--- config.mk ---
export PLATFORM = ihp-sg13g2
export DESIGN_NAME = berger_scrub_memory
export DESIGN_NICKNAME = d
export VERILOG_FILES = /design/src/rtl/berger_scrub_memory.sv
export SDC_FILE = /design/constraint.sdc
export NUM_CORES = 1
export LEC_CHECK = 0
export ABC_CLOCK_PERIOD_IN_PS = 2310
export BUFFER_PORTS_ARGS = -buffer_cell sg13g2_buf_1
export CAP_MARGIN = 20
export CORE_ASPECT_RATIO = 1.4
export CORE_MARGIN = 20
export CORE_UTILIZATION = 55
export CTS_BUF_LIST = sg13g2_buf_4 sg13g2_buf_8 sg13g2_buf_16
export CTS_CLUSTER_SIZE = 7
export DETAILED_ROUTE_END_ITERATION = 10
export PLACE_DENSITY = 0.78
export SETUP_SLACK_MARGIN = 0.15
export SLEW_MARGIN = 10
export SYNTH_ARGS = -nofsm -noshare
export SYNTH_HDL_FRONTEND = slang
export SYNTH_SLANG_ARGS = --single-unit
--- constraint.sdc ---
create_clock -name clk -period 2.31 [get_ports clk]
set_clock_uncertainty 0.1 [all_clocks]
set_input_delay 0.1155 -clock clk [delete_from_list [all_inputs] [get_ports clk]]
set_output_delay 0.1155 -clock clk [all_outputs]
set_load 0.1 [all_outputs]
--- src/rtl/berger_scrub_memory.sv ---
// Berger-coded (zero-count) protected memory with a background scrubber,
// a saturating error log and read-path unidirectional fault injection.
// Detect-only: corrupted words are reported, never corrected or rewritten.
module berger_scrub_memory #(
   parameter int DATA_W         = 8,
   parameter int ADDR_W         = 4,
   parameter int SCRUB_INTERVAL = 256,
   localparam int CHECK_W       = $clog2(DATA_W + 1),
   localparam int CW            = DATA_W + CHECK_W
) (
   input  logic              clk,
   input  logic              rst,
   input  logic              wr_en,
   input  logic              rd_en,
   input  logic [ADDR_W-1:0] input_addr,
   input  logic [DATA_W-1:0] input_data,
   input  logic [CW-1:0]     fault_mask,
   input  logic              fault_enable,
   input  logic              fault_zero_to_one,
   input  logic              scrub_en,
   input  logic              clear_errors,
   output logic [DATA_W-1:0] output_data,
   output logic              rd_valid,
   output logic              error_detected,
   output logic              scrub_busy,
   output logic              scrub_done,
   output logic [7:0]        err_count,
   output logic [ADDR_W-1:0] err_addr,
   output logic              err_from_scrub
);

   localparam int DEPTH = 1 << ADDR_W;
   localparam int CNT_W = $clog2(SCRUB_INTERVAL);
   localparam logic [CW-1:0] INIT_WORD = {{DATA_W{1'b0}}, CHECK_W'(DATA_W)};

   typedef enum logic {S_WAIT, S_SCAN} state_t;

   // Berger check symbol: number of zero bits in the data field.
   function automatic logic [CHECK_W-1:0] count_zeros(input logic [DATA_W-1:0] d);
      logic [CHECK_W-1:0] n;
      n = '0;
      for (int i = 0; i < DATA_W; i++) begin
         n = n + {{(CHECK_W-1){1'b0}}, ~d[i]};
      end
      return n;
   endfunction

   logic [CW-1:0]      mem_q [DEPTH];
   logic [CW-1:0]      rd_word_q;
   logic [CW-1:0]      wr_word;

   state_t             state_q, state_d;
   logic [CNT_W-1:0]   cnt_q, cnt_d;
   logic [ADDR_W-1:0]  scrub_addr_q, scrub_addr_d;
   logic               scrub_issue;

   logic               user_rd;
   logic [ADDR_W-1:0]  rd_sel_addr;
   logic               rd_pend_q, rd_pend_d;
   logic               rd_scrub_q, rd_scrub_d;
   logic               rd_last_q, rd_last_d;
   logic [ADDR_W-1:0]  rd_addr_q, rd_addr_d;

   logic [CW-1:0]      fault_word;
   logic [DATA_W-1:0]  eval_data;
   logic               eval_err;

   logic [DATA_W-1:0]  out_hold_q, out_hold_d;
   logic [7:0]         err_count_q, err_count_d;
   logic [ADDR_W-1:0]  err_addr_q, err_addr_d;
   logic               err_src_q, err_src_d;

   // Scrubber state register.
   always_ff @(posedge clk) begin
      if (rst) begin
         state_q      <= S_WAIT;
         cnt_q        <= '0;
         scrub_addr_q <= '0;
      end else begin
         state_q      <= state_d;
         cnt_q        <= cnt_d;
         scrub_addr_q <= scrub_addr_d;
      end
   end

   // Scrubber next state: interval timer in S_WAIT, address walk in S_SCAN.
   always_comb begin
      state_d      = state_q;
      cnt_d        = cnt_q;
      scrub_addr_d = scrub_addr_q;
      case (state_q)
         S_WAIT: begin
            if (!scrub_en) begin
               cnt_d = '0;
            end else if (cnt_q == CNT_W'(SCRUB_INTERVAL - 1)) begin
               cnt_d        = '0;
               scrub_addr_d = '0;
               state_d      = S_SCAN;
            end else begin
               cnt_d = cnt_q + 1'b1;
            end
         end
         default: begin
            if (!scrub_en) begin
               state_d = S_WAIT;
               cnt_d   = '0;
            end else if (scrub_issue) begin
               scrub_addr_d = scrub_addr_q + 1'b1;
               if (scrub_addr_q == {ADDR_W{1'b1}}) state_d = S_WAIT;
            end
         end
      endcase
   end

   // Scrubber outputs: a scrub read only takes an otherwise idle array cycle.
   always_comb begin
      scrub_busy  = (state_q == S_SCAN);
      scrub_issue = (state_q == S_SCAN) && scrub_en && !wr_en && !rd_en;
   end

   // Array port arbitration and read-issue bookkeeping.
   always_comb begin
      user_rd     = rd_en && !wr_en;
      rd_sel_addr = user_rd ? input_addr : scrub_addr_q;
      wr_word     = {input_data, count_zeros(input_data)};
      rd_pend_d   = user_rd || scrub_issue;
      rd_scrub_d  = scrub_issue;
      rd_last_d   = scrub_issue && (scrub_addr_q == {ADDR_W{1'b1}});
      rd_addr_d   = rd_sel_addr;
   end

   // Storage array with write port, registered read and reset re-initialisation.
   always_ff @(posedge clk) begin
      if (rst) begin
         for (int i = 0; i < DEPTH; i++) mem_q[i] <= INIT_WORD;
         rd_word_q <= INIT_WORD;
      end else begin
         if (wr_en) mem_q[input_addr] <= wr_word;
         if (rd_pend_d) rd_word_q <= mem_q[rd_sel_addr];
      end
   end

   // Read evaluation: inject the fault on the registered codeword, then decode.
   always_comb begin
      if (!fault_enable)          fault_word = rd_word_q;
      else if (fault_zero_to_one) fault_word = rd_word_q | fault_mask;
      else                        fault_word = rd_word_q & ~fault_mask;
      eval_data      = fault_word[CW-1:CHECK_W];
      eval_err       = (count_zeros(eval_data) != fault_word[CHECK_W-1:0]);
      rd_valid       = rd_pend_q && !rd_scrub_q;
      error_detected = rd_valid && eval_err;
      output_data    = rd_valid ? eval_data : out_hold_q;
      scrub_done     = rd_pend_q && rd_scrub_q && rd_last_q;
      out_hold_d     = output_data;
   end

   // Error log: a clear takes effect before an error logged in the same cycle.
   always_comb begin
      err_count_d = clear_errors ? 8'd0 : err_count_q;
      err_addr_d  = clear_errors ? '0 : err_addr_q;
      err_src_d   = clear_errors ? 1'b0 : err_src_q;
      if (rd_pend_q && eval_err) begin
         if (err_count_d != 8'hFF) err_count_d = err_count_d + 8'd1;
         err_addr_d = rd_addr_q;
         err_src_d  = rd_scrub_q;
      end
      err_count      = err_count_q;
      err_addr       = err_addr_q;
      err_from_scrub = err_src_q;
   end

   // Read pipeline, held output and error log registers.
   always_ff @(posedge clk) begin
      if (rst) begin
         rd_pend_q   <= 1'b0;
         rd_scrub_q  <= 1'b0;
         rd_last_q   <= 1'b0;
         rd_addr_q   <= '0;
         out_hold_q  <= '0;
         err_count_q <= 8'd0;
         err_addr_q  <= '0;
         err_src_q   <= 1'b0;
      end else begin
         rd_pend_q   <= rd_pend_d;
         rd_scrub_q  <= rd_scrub_d;
         rd_last_q   <= rd_last_d;
         rd_addr_q   <= rd_addr_d;
         out_hold_q  <= out_hold_d;
         err_count_q <= err_count_d;
         err_addr_q  <= err_addr_d;
         err_src_q   <= err_src_d;
      end
   end

endmodule

# Word level (Yosys, flattened, before mapping)
# Memories as Yosys holds them, arrays and structs flattened. A register that Yosys moved wholly into a read port is not among the register bits.
# Index checks and enable logic that the tools add are counted.
dict set report totals {
  reg_bits 41
  latchBits 0
  mem_bits_rw 192
  rom_bits 0
  input_bits 32
  output_inout_bits 25
  elab_cells 106
  memories 1
}
dict set report op_classes {
  addsub 17
  multipliers 0
  div_mod_pow 0
  n_lt_le_gt_ge 0
  n_eq_ne 6
  shift 0
  mux 34
  bitwise_logic 19
  n_reduce_logical 18
}
# memory words word_bits rd rd_ports_with_merged_regs wr line_no
set memory_table {}
lappend memory_table {mem_q 16 12 1 1 16 48} ;# logic [CW-1:0] mem_q [DEPTH];
# op n
set ops {}
lappend ops {{$mux W8} 8}
lappend ops {{$mux W12} 3}
lappend ops {{$mux W4} 9}
lappend ops {{$add A4 B1 Y4} 8}
lappend ops {{$add A8 B1 Y8 const B} 2}
lappend ops {{$not A1 Y1} 16}
lappend ops {{$mux W1} 14}
lappend ops {{$and A12 B12 Y12} 1}
lappend ops {{$not A12 Y12} 1}
lappend ops {{$or A12 B12 Y12} 1}
lappend ops {{$reduce_or A12 Y1} 1}
lappend ops {{$logic_and A1 B1 Y1} 10}
lappend ops {{$add A3 B1 Y4} 2}
lappend ops {{$eq A8 B8 Y1 const B} 1}
lappend ops {{$ne A8 B8 Y1 const B} 1}
lappend ops {{$add A2 B1 Y3} 2}
lappend ops {{$add A1 B1 Y2} 2}
lappend ops {{$add A4 B1 Y4 const B} 1}
lappend ops {{$eq A4 B4 Y1 const B} 1}
lappend ops {{$ne A4 B4 Y1} 1}
lappend ops {{$reduce_bool A2 Y1} 2}
lappend ops {{$logic_not A1 Y1} 3}
lappend ops {{$reduce_and A3 Y1} 1}
lappend ops {{$ne A2 B1 Y1 const B} 1}
lappend ops {{2 further kinds} 2}

# Depth between registers and ports, before layout
# Gate-level depths: netlist of the first run.
dict set report depth {
  ltp_word 15
  depth_mapped 14
  depth_no_buf 12
}

# Worst setup path after synthesis of the first run
# No wires, ideal clock.
dict set report synth_timing {
  path_kind {reg-to-output}
  startpoint {register rd_word_q[4] (read register of mem_q)}
  endpoint {output port error_detected}
  arrival_ns 2.275
  t_required_ns 2.095
  slack_ns -0.181
  path_stages_with_launch 14
  n_path_buf 2
  path_cell_list {dfrbpq_1 > buf_4 > xor2_1 > and4_2 > nor3_2 > xnor2_1 > xor2_1 > a21o_2 > nand2_1 > xnor2_1 > mux2_2 > a22oi_1 > buf_4 > nor2_1}
}
dict set report synth_between {
  elab_chain_cells 13
  elab_cells_between_ends 14
  cone_classes {7 x add/sub; 1 x eq/ne; 2 x mux; 3 x bitwise; 1 x reduce/logical}
}
# item line_no
set synth_rtl {}
lappend synth_rtl {{from (decl)} 49} ;# logic [CW-1:0] rd_word_q;
lappend synth_rtl {{$and A12 B12 Y12 or $or A12 B12 Y12 (tied branches)} {147, 146}}
lappend synth_rtl {{$mux W12} 146} ;# else if (fault_zero_to_one) fault_word = rd_word_q | fault_mask;
lappend synth_rtl {{$mux W12 (*)} 145} ;# if (!fault_enable) fault_word = rd_word_q;
lappend synth_rtl {{$not A1 Y1 (*)} 43} ;# n = n + {{(CHECK_W-1){1'b0}}, ~d[i]};
lappend synth_rtl {{$add A1 B1 Y2 (*)} 43}
lappend synth_rtl {{$add A2 B1 Y3 (*)} 43}
lappend synth_rtl {{$add A3 B1 Y4 (*)} 43}
lappend synth_rtl {{$add A4 B1 Y4 (*) (4 in a row)} 43}
lappend synth_rtl {{$ne A4 B4 Y1 (*)} 149} ;# eval_err = (count_zeros(eval_data) != fault_word[CHECK_W-1:0]);
lappend synth_rtl {{$logic_and A1 B1 Y1 (*)} 151} ;# error_detected = rd_valid && eval_err;
lappend synth_rtl {{to (decl)} 24} ;# output logic error_detected,
# Mark *: on every way between the ends. The rest lies on a longest branch, timed or not.

# Final worst setup path of the first run
# Ends and elaborated chain as after synthesis.

==> impl_results.md, run 1 <==
* Outcome: finished, violations left
* Failing checks: negative setup slack
* CP Capture Type: output pin
* Period utilization at 109%
* Pins Over Slew Limit at 0
* Worst-path clk slew at 0.02 ns
* Flops & latches, synth at 245
* Req. time, crit path at 2.09 ns
* CTS root buffer: buf_8
* Pre-CTS setup slack at -0.0641 ns
* Placed Cells at 1,719
* DIE AREA at 0.0609 sq mm
* Number of CTS-inserted buffers at 44
* Routing usage on Metal3 at 14.1%
* Initial antenna violation count at 0
* Comb power frac at 6.8%
* GPL Wtd Cong at 0.494
* Area Growth Syn to Fin at 21.6%
* Kind of critical path: flip-flop to output pin
* Tightest Pin Transition at 0.737 ns
* Vias/cell at 6.03
* DRT iter0 DRCs at 703
* PortBufs at 56
* Metal4 usage at 0.510%
* Worst rel slew slack at 70.6%
* Vias at 10,900
* First-pass GRT wire length at 71,500 um
* Unique masters post-synth at 34
* Synth top area share at 51.3%
* Max_cap viols at 0
* Sw Pwr at 1.79 mW
* Final Power at 10.7 mW
* Leak Pwr at 988 nW
* Seq pwr share at 54.5%
* Cell Chain, Critical Path: xor2_1, and4_2, nor3_2, xnor2_1, xor2_1, buf_2, buf_1, nand2_2, a221oi_1, a21oi_1, mux2_1, a22oi_1, buf_2, buf_8, nor2_2, buf_8
* Height of the die at 284 um
* Mux cell area share after synthesis at 11.5%
* CTS Buffer Depth at 3
* Clock Power Share at 38.7%
* Largest family of logic cells by synthesized area: simple AND/OR/NAND/NOR gates
* Final Hold Fails at 0
* Slowest cell on the critical path: dfrbpq_2
* Router iterations before antenna repair at 5
* Fraction of layout cells with a size suffix above 1 at 5.86%
* Antenna Cells at 0
* Final wirelength at 46,000 um
* Final #Nets at 1,837
* Seq/Total Area, Yosys at 51.3%
* FMAX at 396 MHz
* Routed len/inst at 25.5 um
* Synthesized cell area at 0.0234 sq mm
* # setup viols final at 14
* Simple-gate share of the synthesized area at 19.8%
* CTS Sinks at 245
* Synthesized instance count at 1,373
* Worst Setup SP: rd_word_q[4]
* Switching share of power at 16.8%
* Post-route ant nets at 0
* Synthesized-area fraction occupied by xor and xnor cells at 1.86%
* TritonCTS clock tree: done
* Vias in the first global route at 10,700
* P_int at 8.88 mW
* Most Used Layer, Global Route: Metal2
* Cell taking the most area after synthesis: dfrbpq_1
* H-tree depth at 3
* Critical path peak fanout at 4
* GR Util All Layers at 9.92%
* Crit path DAT at 2.31 ns
* Worst Hold Launch: input_data[0]
* Hold/Removal Path Class: input port to flip-flop
* GR Overflow Total at 0
* Metal2 Use GR at 26.4%
* Slowest stage delay, CP at 0.20 ns
* Largest net degree at the start of global routing at 9
* Post-synthesis compound-gate area fraction at 10.8%
* Synth top area cells: dfrbpq_1 (51%), nand2_1 (13%), mux4_1 (9.3%)
* Non-filler cells, final at 1,808
* Setup WS post-layout at -0.217 ns
* Worst-Skew Late Latency at 0.30 ns
* Core Rows at 63
* Max-fanout violation count at 0
* Syn Area/Cell at 17.1 sq um
* Crit start category: flip-flop
* Core area at 0.0414 sq mm
* IO Pins at 57
* VDD IR max at 7.99 mV
* YS warnings at 1
* Final min period at 2.53 ns
* P per Cell Area at 375 mW/mm^2
* Tap Count at 0
* Die X-Extent at 214 um
* # DRC at 0
* HPWL Detailed at 33,900 um
* FF-to-FF Start: rd_word_q[4]
* Initial Util at 56.6%
* RSZ-0062 raised after global routing: true
==> flip-flops by register name, summed over array words and instances, names as in the netlist <==
name,cells
cnt_q,8
err_addr,4
err_count,8
err_from_scrub,1
mem_q,192
out_hold_q,8
rd_addr_q,4
rd_last_q,1
rd_pend_q,1
rd_scrub_q,1
rd_word_q,12
scrub_addr_q,4
scrub_busy,1
==> power groups by stage <==
stage	Sequential, mW	Clock [mW]	Combinational (mW)
6_report	5.81	4.13	0.729
5_1_grt	5.82	4.29	0.790
4_1_cts	5.81	4.14	0.675
3_5_place_dp	5.86	0	0.638
3_3_place_gp	5.86	0	0.625
2_1_floorplan	5.86	0	0.473
==> cell type report <==
| cell class | instances | area (sq um) |
|---|---|---|
| tie cells | 245 | 1780 |
| flip-flops and latches | 245 | 12000 |
| repair buffers | 264 | 2190 |
| clock buffers | 49 | 2030 |
| multi-input cells | 984 | 10400 |
| fillers | 1848 | 12900 |
| inverters | 21 | 114 |
==> cell families (layout without fill, tap and decap cells) <==
| logic type | count (synthesis) | count (layout) |
|---|---|---|
| AOI/OAI and AO/OA | 273 | 273 |
| xor gates and xnor gates | 30 | 30 |
| buffers and inverters | 143 | 334 |
| DFF | 245 | 245 |
| muxes | 86 | 86 |
| other | 1 | 245 |
| and+or+nand+nor | 595 | 595 |
==> critical path: cells and delay by family, from the launching register on <==
| kind | cells | cell delay [ns] |
|---|---|---|
| buffers and inverters | 5 | 0.52 |
| xor gates and xnor gates | 3 | 0.43 |
| and+or+nand+nor | 4 | 0.37 |
| AOI/OAI and AO/OA | 3 | 0.34 |
| DFF | 1 | 0.20 |
| muxes | 1 | 0.17 |
==> cells in the mapped netlist, drive strengths merged <==
library cell and instances:
nand2 405, dfrbpq 245, o21ai 201, buf 122
nor2 60, mux4 57, a21oi 54, nor3 34
mux2 29, and2 26, inv 21, xnor2 20
nand2b 15, nand3 14, nor2b 12, xor2 10
a22oi 8, a21o 5, a221oi 5, and3 5
nand4 5, nor4 5, or2 4, or3 4
or4 3, nand3b 2, and4 1, tiehi 1
==> cells in the final DEF (no fill, tap or decap), types with 8 or more instances in the layout <==
cell type / Yosys / layout
nand2_1: 405 / 403
tiehi: 1 / 245
dfrbpq_1: 245 / 243
buf_1: 113 / 216
o21ai_1: 201 / 201
mux4_1: 57 / 57
nor2_1: 60 / 56
a21oi_1: 54 / 51
buf_16: 0 / 40
nor3_1: 33 / 32
buf_2: 2 / 30
mux2_1: 28 / 28
and2_1: 26 / 26
inv_1: 21 / 21
xnor2_1: 20 / 20
buf_8: 4 / 17
nand2b_1: 15 / 15
nand3_1: 14 / 14
nor2b_1: 12 / 12
xor2_1: 10 / 10
a22oi_1: 8 / 8
==> path summary, 6_finish.rpt <==
check / end / slack [ns] / cells after the start
worst max-delay path: error_detected / -0.22 / 16
worst min-delay path: mem_q[4][4] / 0.007 / 3
worst max register to register: err_count[2] / -0.21 / 21
worst min register to register: mem_q[15][2] / 0.19 / 2
==> through the flow <==
step / utilization (%) / hold slack, ns / area [sq um] / setup TNS, ns
2_1_floorplan: - / 0.150 / 25200 / 0
3_3_place_gp: 62.7 / 0.181 / 26000 / 0
3_5_place_dp: 62.7 / 0.186 / 26000 / -0.449
4_1_cts: 68.4 / 0.000174 / 28300 / -0.910
5_1_grt: 68.8 / 0.0120 / 28500 / -4.19
6_report: 68.8 / 0.00681 / 28500 / -2.03
==> timing repair <==
action,CTS,global route
hold buffers,7,0
pin swaps,17,16
setup buffers,20,13
gates resized for setup,18,8
endpoints found under the hold margin,14,0
endpoints found under the setup margin,14,26
==> per-layer routing <==
metal	vias to the layer above	routed length, um
Metal5	-	0
Metal4	0	2350
Metal3	322	18400
Metal2	5054	25200
Metal1	5529	-
Power figures use the tool's default switching activity.
==> run 2, diff against run 1 <==
--- a/config.mk
+++ b/config.mk
@@ -5,6 +5,7 @@
 export SDC_FILE = /design/constraint.sdc
 export NUM_CORES = 1
 export LEC_CHECK = 0
+export ABC_AREA = 1
 export ABC_CLOCK_PERIOD_IN_PS = 2310
 export BUFFER_PORTS_ARGS = -buffer_cell sg13g2_buf_1
 export CAP_MARGIN = 20
@@ -14,7 +15,7 @@
 export CTS_BUF_LIST = sg13g2_buf_4 sg13g2_buf_8 sg13g2_buf_16
 export CTS_CLUSTER_SIZE = 7
 export DETAILED_ROUTE_END_ITERATION = 10
-export PLACE_DENSITY = 0.78
+export PLACE_DENSITY_LB_ADDON = 0.25
 export SETUP_SLACK_MARGIN = 0.15
 export SLEW_MARGIN = 10
 export SYNTH_ARGS = -nofsm -noshare
==> run 2 against run 1 <==
Effect of this change: the flow still finishes with violations (negative setup slack); wire length is 0.58% lower; critical path depth is 6 higher; hold slack better by 0.043 ns; register-to-register slack better by 0.14 ns; final cell count grew 4.8%; first-iteration DRC count grew 9.7%; area after synthesis fell by 5.3%; fmax grew 6.1%; total power grew 0.93%; non-clock buffer count shrank 30; largest cell class unchanged.
==> impl_results.md, run 2 <==
* Outcome: finished, violations left
* Failing checks: negative setup slack
* Period utilization at 103% (-6.3 points)
* FMAX at 420 MHz (+6.1%)
* CP delay by family, top: simple AND/OR/NAND/NOR gates
* Most frequent cells in the layout: nand2_1 (282), o21ai_1 (280), tiehi (245)
* Max_cap viols at 0 (unchanged)
* Cell Chain, Critical Path: nand2b_1, nand2_2, nand2_2, nand3_1, nand2_1, nand2_2, nand3_1, nand3_1, nand3_1, nand3_1, nor3_2, a21oi_2, xnor2_1, nand2_2, buf_2, nand4_1, buf_2, nor2_2, nand2_1, o21ai_1, nand2b_1, a21oi_1
* Initial antenna violation count at 0 (unchanged)
* First-pass GRT wire length at 72,400 um (+1.3%)
* YS warnings at 1 (unchanged)
* Req. time, crit path at 2.38 ns (+0.29 ns)
* Die X-Extent at 210 um (-2.2%)
* Leak Pwr at 935 nW (-5.4%)
* Final Hold Fails at 0 (unchanged)
* Vias/cell at 5.90 (-2.1%)
* Worst rel slew slack at 82.6% (+12 points)
* Max reg flops at 192 (unchanged)
* Crit start category: flip-flop
* Pre-CTS setup slack at -0.188 ns (-0.124 ns)
* PortBufs at 56 (unchanged)
* Final min period at 2.38 ns (-0.145 ns)
* CTS Sinks at 245 (unchanged)
* Crit path depth at 22 (+6)
* RSZ-0062 raised after global routing: true
* Crit-path most repeated cell: nand3_1
* Fraction of layout cells with a size suffix above 1 at 6.33% (+0.47 points)
* Critical path peak fanout at 4 (unchanged)
* TritonCTS clock tree: done
* Final wirelength at 45,800 um (-0.58%)
* Unique masters post-synth at 30 (-12%)
* VDD IR max at 7.00 mV (-12%)
* Post-route ant nets at 0 (unchanged)
* Area Growth Syn to Fin at 22.4%
* Synthesized cell area at 0.0222 sq mm (-5.3%)
* IO Pins at 57 (unchanged)
* Synthesized-area fraction occupied by xor and xnor cells at 1.11% (-0.75 points)
* Biggest register: mem_q
* Synth top area share at 54.1% (+2.9 points)
* Hold Crit Depth at 4 (+1)
* CTS Buffer Depth at 3 (unchanged)
* # setup viols final at 5 (-9)
* Syn Area/Cell at 15.1 sq um (-11%)
* Synth top area cells: dfrbpq_1 (54%), o21ai_1 (11%), nand2_1 (9.7%)
* Flops & latches, synth at 245 (unchanged)
* Kind of critical path: flip-flop to flip-flop
* Worst-Skew Late Latency at 0.30 ns (about the same)
* GR Overflow Total at 0 (unchanged)
* Top_reg_cell synth: dfrbpq_1
* Tightest Pin Transition at 0.436 ns (-0.301 ns)
* CP Capture Type: flip-flop
* Largest family of logic cells by synthesized area: compound AO/OA/AOI/OAI gates
* Number of CTS-inserted buffers at 44 (unchanged)
* Cell taking the most area after synthesis: dfrbpq_1
* H-tree depth at 3 (unchanged)
* Final #Nets at 1,924 (+4.7%)
* Util after Layout at 68.4% (-0.45 points)
* # DRC at 0 (unchanged)
* Pins Over Slew Limit at 0 (unchanged)
* DRT iter0 DRCs at 771 (+9.7%)
* Routed len/inst at 24.1 um (-5.1%)
* Worst-path clk slew at 0.02 ns (about the same)
* GPL Wtd Cong at 0.538 (+8.9%)
* Simple-gate share of the synthesized area at 17.2% (-2.7 points)
* Most frequent cell after synthesis: nand2_1
* Post-synthesis compound-gate area fraction at 20.6% (+9.8 points)
* Most frequent cells after synthesis: nand2_1 (295), o21ai_1 (280), dfrbpq_1 (245)
* Seq/Total Area, Yosys at 54.1% (+2.9 points)
* Setup WS post-layout at -0.0722 ns (+0.145 ns)
* Regs by FF count: mem_q x192, rd_word_q x12
* Core area at 0.0397 sq mm (-4.0%)
* Most common cell after layout, fill and taps aside: nand2_1
* Slowest cell on the critical path: dfrbpq_2
* DIE AREA at 0.0582 sq mm (-4.4%)
* Tap Count at 0 (unchanged)
* CTS root buffer: buf_8
* P per Cell Area at 397 mW/mm^2 (+5.9%)
* Max-fanout violation count at 0 (unchanged)
* Largest net degree at the start of global routing at 9 (unchanged)
* Initial Util at 55.9% (-0.73 points)
* Crit path DAT at 2.45 ns (+0.14 ns)
* Height of the die at 278 um (-2.3%)
* Vias at 11,200 (+2.6%)
* Slowest stage delay, CP at 0.19 ns (about the same)
* Core Rows at 62 (-1.6%)
* GR Util All Layers at 10.5% (+0.61 points)
* Vias in the first global route at 11,000 (+3.2%)
* R2r worst-path depth at 22 (+4.8%)
* Router iterations before antenna repair at 6 (+1)
* DP Area at 0.0248 sq mm (-4.4%)
* Mux cell area share after synthesis at 0.0818% (-11 points)
* Synthesized instance count at 1,467 (+6.8%)
* Antenna Cells at 0 (unchanged)
* Hold/Removal Path Class: input port to flip-flop
* Design area at 0.0271 sq mm (-4.7%)
* HPWL Detailed at 35,300 um (+3.9%)
* CP bufs+invs at 2 (-3)
run 2: cell types whose count changed after synthesis, moves of 33 or more:
| cell | change |
|---|---|
| inv_1 | +114 |
| nand2_1 | -110 |
| a21oi_1 | +80 |
| o21ai_1 | +79 |
| mux4_1 | -57 |
| nand3_1 | +33 |
run 2: through the flow:
step / hold slack [ns] / TNS [ns] / power (mW) / instances
after detailed placement: 0.180 / -1.30 / 6.67 / 1827
final: 0.0501 / -0.218 / 10.8 / 1895
after global routing: 0.0510 / -2.11 / 11.0 / 1895
after CTS: 0.0116 / 0 / 10.8 / 1894
after floorplan: 0.166 / 0 / 6.40 / 1711
after global placement: 0.177 / -0.0670 / 6.65 / 1827
run 2: final timing paths:
kind | start | to | slack (ns)
worst max-delay path | rd_word_q[4] | err_count[4] | -0.07
worst min-delay path | wr_en | rd_scrub_q | 0.05
worst max register to register | rd_word_q[4] | err_count[4] | -0.07
worst min register to register | mem_q[9][9] | mem_q[9][9] | 0.19
run 2: worst register-to-register path: stages, from the launching register on:
cell and delay [ns]:
dfrbpq_2 0.19, nand2b_1 0.08, nand2_2 0.05, nand2_2 0.05, nand3_1 0.14, nand2_1 0.08
nand2_2 0.06, nand3_1 0.07, nand3_1 0.14, nand3_1 0.10, nand3_1 0.14, nor3_2 0.17
a21oi_2 0.06, xnor2_1 0.11, nand2_2 0.06, buf_2 0.09, nand4_1 0.09, buf_2 0.12
nor2_2 0.09, nand2_1 0.07, o21ai_1 0.05, nand2b_1 0.07, a21oi_1 0.07
run 2: per-layer routing:
| metal | track usage, % | wire, um | share of wire (%) |
|---|---|---|---|
| Metal5 | 0 | 41 | 0.090 |
| Metal4 | 0.728 | 2970 | 6.5 |
| Metal2 | 28.6 | 24700 | 54 |
| Metal3 | 14.6 | 18000 | 39 |
run 2: cell type report:
cell class / count / area, sq um
fill: 1931 / 12600
multi-input combinational: 986 / 8750
timing repair buffer: 234 / 1840
inverter: 136 / 744
clock buffer: 49 / 2030
sequential: 245 / 12000
tie: 245 / 1780
run 2: kinds of logic after synthesis:
logic type,after synthesis
buffers and inverters,235
and+or+nand+nor,487
xor gates and xnor gates,17
AOI/OAI and AO/OA,481
muxes,1
DFF,245
other,1
run 2: repair_timing:
action	4_1_cts	5_1_grt
setup buffers	15	1
resized for setup	23	12
pin swaps	16	5
hold buffers	3	0
hold endpoints to repair	5	0
endpoints found under the setup margin	13	26
run 2: power breakdown:
| group | total, mW | switching, mW | internal [mW] |
|---|---|---|---|
| Combinational | 0.842 | 0.610 | 0.232 |
| Sequential | 5.84 | 0.0250 | 5.81 |
| Clock | 4.09 | 1.30 | 2.79 |
==> run 3, diff against run 2 <==
--- a/config.mk
+++ b/config.mk
@@ -9,9 +9,11 @@
 export ABC_CLOCK_PERIOD_IN_PS = 2310
 export BUFFER_PORTS_ARGS = -buffer_cell sg13g2_buf_1
 export CAP_MARGIN = 20
+export CELL_PAD_IN_SITES_DETAIL_PLACEMENT = 0
+export CELL_PAD_IN_SITES_GLOBAL_PLACEMENT = 2
 export CORE_ASPECT_RATIO = 1.4
 export CORE_MARGIN = 20
-export CORE_UTILIZATION = 55
+export CORE_UTILIZATION = 37
 export CTS_BUF_LIST = sg13g2_buf_4 sg13g2_buf_8 sg13g2_buf_16
 export CTS_CLUSTER_SIZE = 7
 export DETAILED_ROUTE_END_ITERATION = 10
==> run 3 against run 2 <==
Effect of this change: the run still ends with negative setup slack unresolved; design area up 0.71%; via count down 3.7%; core utilization down 22 points; wire length up 11%; non-clock buffer count up 11; highest routed layer is now Metal4; largest cell class unchanged; combinational power up 3.8%; sequential power about the same; flip-flop and latch count unchanged; setup slack better by 0.041 ns.
==> impl_results.md, run 3 (same netlist as run 2, synthesis figures left out) <==
* Outcome: finished, violations left
* Failing checks: negative setup slack
* Leak Pwr at 2060 nW (+120%)
* Tightest Pin Transition at 0.435 ns (-0.00134 ns)
* GR Overflow Total at 0 (unchanged)
* Vias in the first global route at 10,700 (-2.7%)
* FF-to-FF Start: rd_word_q[5]
* VDD IR max at 8.46 mV (+21%)
* P per Cell Area at 409 mW/mm^2 (+3.2%)
* Hold Buf Count CTS at 0 (-3)
* Worst Setup SP: rd_word_q[5]
* Kind of critical path: flip-flop to flip-flop
* # DRC at 0 (unchanged)
* Biggest register: mem_q
* Req. time, crit path at 2.35 ns (-0.03 ns)
* Core Rows at 75 (+21%)
* DRT iter0 DRCs at 463 (-40%)
* DP Area at 0.0249 sq mm (+0.42%)
* Metal2 Use GR at 22.8% (-5.8 points)
* IO Pins at 57 (unchanged)
* Max reg flops at 192 (unchanged)
* Area Growth Syn to Fin at 23.3%
* Hold/Removal Path Class: input port to flip-flop
* R2R Setup Slk at -0.03 ns (+0.04 ns)
* Fraction of layout cells with a size suffix above 1 at 5.40% (-0.93 points)
* TritonCTS clock tree: done
* CTS Buffer Depth at 3 (unchanged)
* Non-filler cells, final at 1,906 (+0.58%)
* Height of the die at 330 um (+19%)
* DIE AREA at 0.0814 sq mm (+40%)
* RSZ-0062 raised after global routing: true
* HPWL Detailed at 39,500 um (+12%)
* Initial antenna violation count at 0 (unchanged)
* CP delay by family, top: simple AND/OR/NAND/NOR gates
* Max_cap viols at 0 (unchanged)
* Pre-CTS setup slack at -0.102 ns (+0.0853 ns)
* Tap Count at 0 (unchanged)
* Antenna Cells at 0 (unchanged)
* H-tree depth at 3 (unchanged)
* Worst-Skew Late Latency at 0.27 ns (-0.03 ns)
* Setup WS post-layout at -0.0313 ns (+0.0409 ns)
* CTS root buffer: buf_16
* Routing usage on Metal3 at 11.4% (-3.2 points)
* Router iterations before antenna repair at 5 (-1)
* # setup viols final at 6 (+1)
* Max-fanout violation count at 0 (unchanged)
* Most Used Layer, Global Route: Metal2
* CP Capture Type: flip-flop
* Slowest cell on the critical path: dfrbpq_2
* Util after Layout at 46.7% (-22 points)
* Final wirelength at 50,800 um (+11%)
* Slowest stage delay, CP at 0.18 ns (about the same)
* Vias/cell at 5.65 (-4.2%)
* Largest net degree at the start of global routing at 9 (unchanged)
* Final #Nets at 1,935 (+0.57%)
* Crit start category: flip-flop
* Pins Over Slew Limit at 0 (unchanged)
* Design area at 0.0273 sq mm (+0.71%)
* Most common cell after layout, fill and taps aside: nand2_1
* Critical path peak fanout at 4 (unchanged)
* Worst Hold Launch: rd_en
* Period utilization at 101% (-1.8 points)
* Post-route ant nets at 0 (unchanged)
* Most frequent cells in the layout: nand2_1 (285), o21ai_1 (280), tiehi (245)
* PortBufs at 56 (unchanged)
* Metal4 usage at 0% (-0.73 points)
* Routed len/inst at 26.6 um (+10%)
* Final min period at 2.34 ns (-0.0409 ns)
* Initial Util at 37.9% (-18 points)
* CTS Sinks at 245 (unchanged)
* Worst rel slew slack at 82.7% (about the same)
* Setup tns final at -0.0981 ns (+0.120 ns)
* Number of CTS-inserted buffers at 44 (unchanged)
* Cell Chain, Critical Path: nand2b_1, nand2_2, nand2_2, nand3_1, nand3_1, nand2_2, nand2_2, nand3_1, nand3_1, nand3_1, nor3_2, a21oi_2, xnor2_1, nand2_2, buf_2, nand4_1, buf_2, nor2_2, nand2_1, o21ai_1, nand2b_1, a21oi_1
* Worst-path clk slew at 0.02 ns (about the same)
* Die X-Extent at 247 um (+18%)
* GPL Wtd Cong at 0.477 (-11%)
* CP bufs+invs at 2 (unchanged)
* Final Hold Fails at 0 (unchanged)
* FMAX at 427 MHz (+1.7%)
* Core area at 0.0585 sq mm (+47%)
* Placed Cells at 1,844 (+0.93%)
* First-pass GRT wire length at 76,300 um (+5.3%)
* Vias at 10,800 (-3.7%)
* Regs by FF count: mem_q x192, rd_word_q x12
* Crit path DAT at 2.38 ns (-0.07 ns)
* GR Util All Layers at 8.21% (-2.3 points)
## run 3: timing repair
action,4_1_cts,5_1_grt
gates resized for setup,13,8
setup buffers,11,2
pin swaps,14,8
endpoints found under the setup margin,12,14
## run 3: path summary, 6_finish.rpt
check	endpoint	cells past startpoint
max reg2reg	err_count[4]	22
max	err_count[4]	22
min reg2reg	mem_q[11][7]	2
min	rd_scrub_q	4
## run 3: metal layers
| layer | wire [um] | vias up |
|---|---|---|
| Metal2 | 29800 | 4934 |
| Metal4 | 1170 | 0 |
| Metal3 | 19800 | 144 |
| Metal5 | 0 | - |
| Metal1 | - | 5697 |
## run 3: per-stage QoR
stage / power, mW / hold slack, ns
5_1_grt: 11.5 / 0.0463
3_5_place_dp: 6.73 / 0.179
2_1_floorplan: 6.40 / 0.166
4_1_cts: 11.2 / 0.0107
3_3_place_gp: 6.73 / 0.177
6_report: 11.2 / 0.0476
## run 3: where the power goes
part	internal [mW]	switching [mW]
combinational	0.239	0.635
sequential	5.81	0.0243
clock	3.08	1.40
total	9.13	2.06
## run 3: cell type report
class                           count  area, sq um
Tie cell                          245         1780
Inverter                          136          742
Sequential cell                   245        12000
Clock buffer                       49         2220
Fill cell                        3597        31200
Multi-Input combinational cell    986         8720
Timing Repair Buffer              245         1880
## run 3: worst register-to-register path: cells and delay by family (launching register included)
kind / cells / stage delay [ns]
buf+inv: 2 / 0.20
flops: 1 / 0.18
simple gates: 16 / 1.47
xor+xnor: 1 / 0.11
compound gates: 3 / 0.18
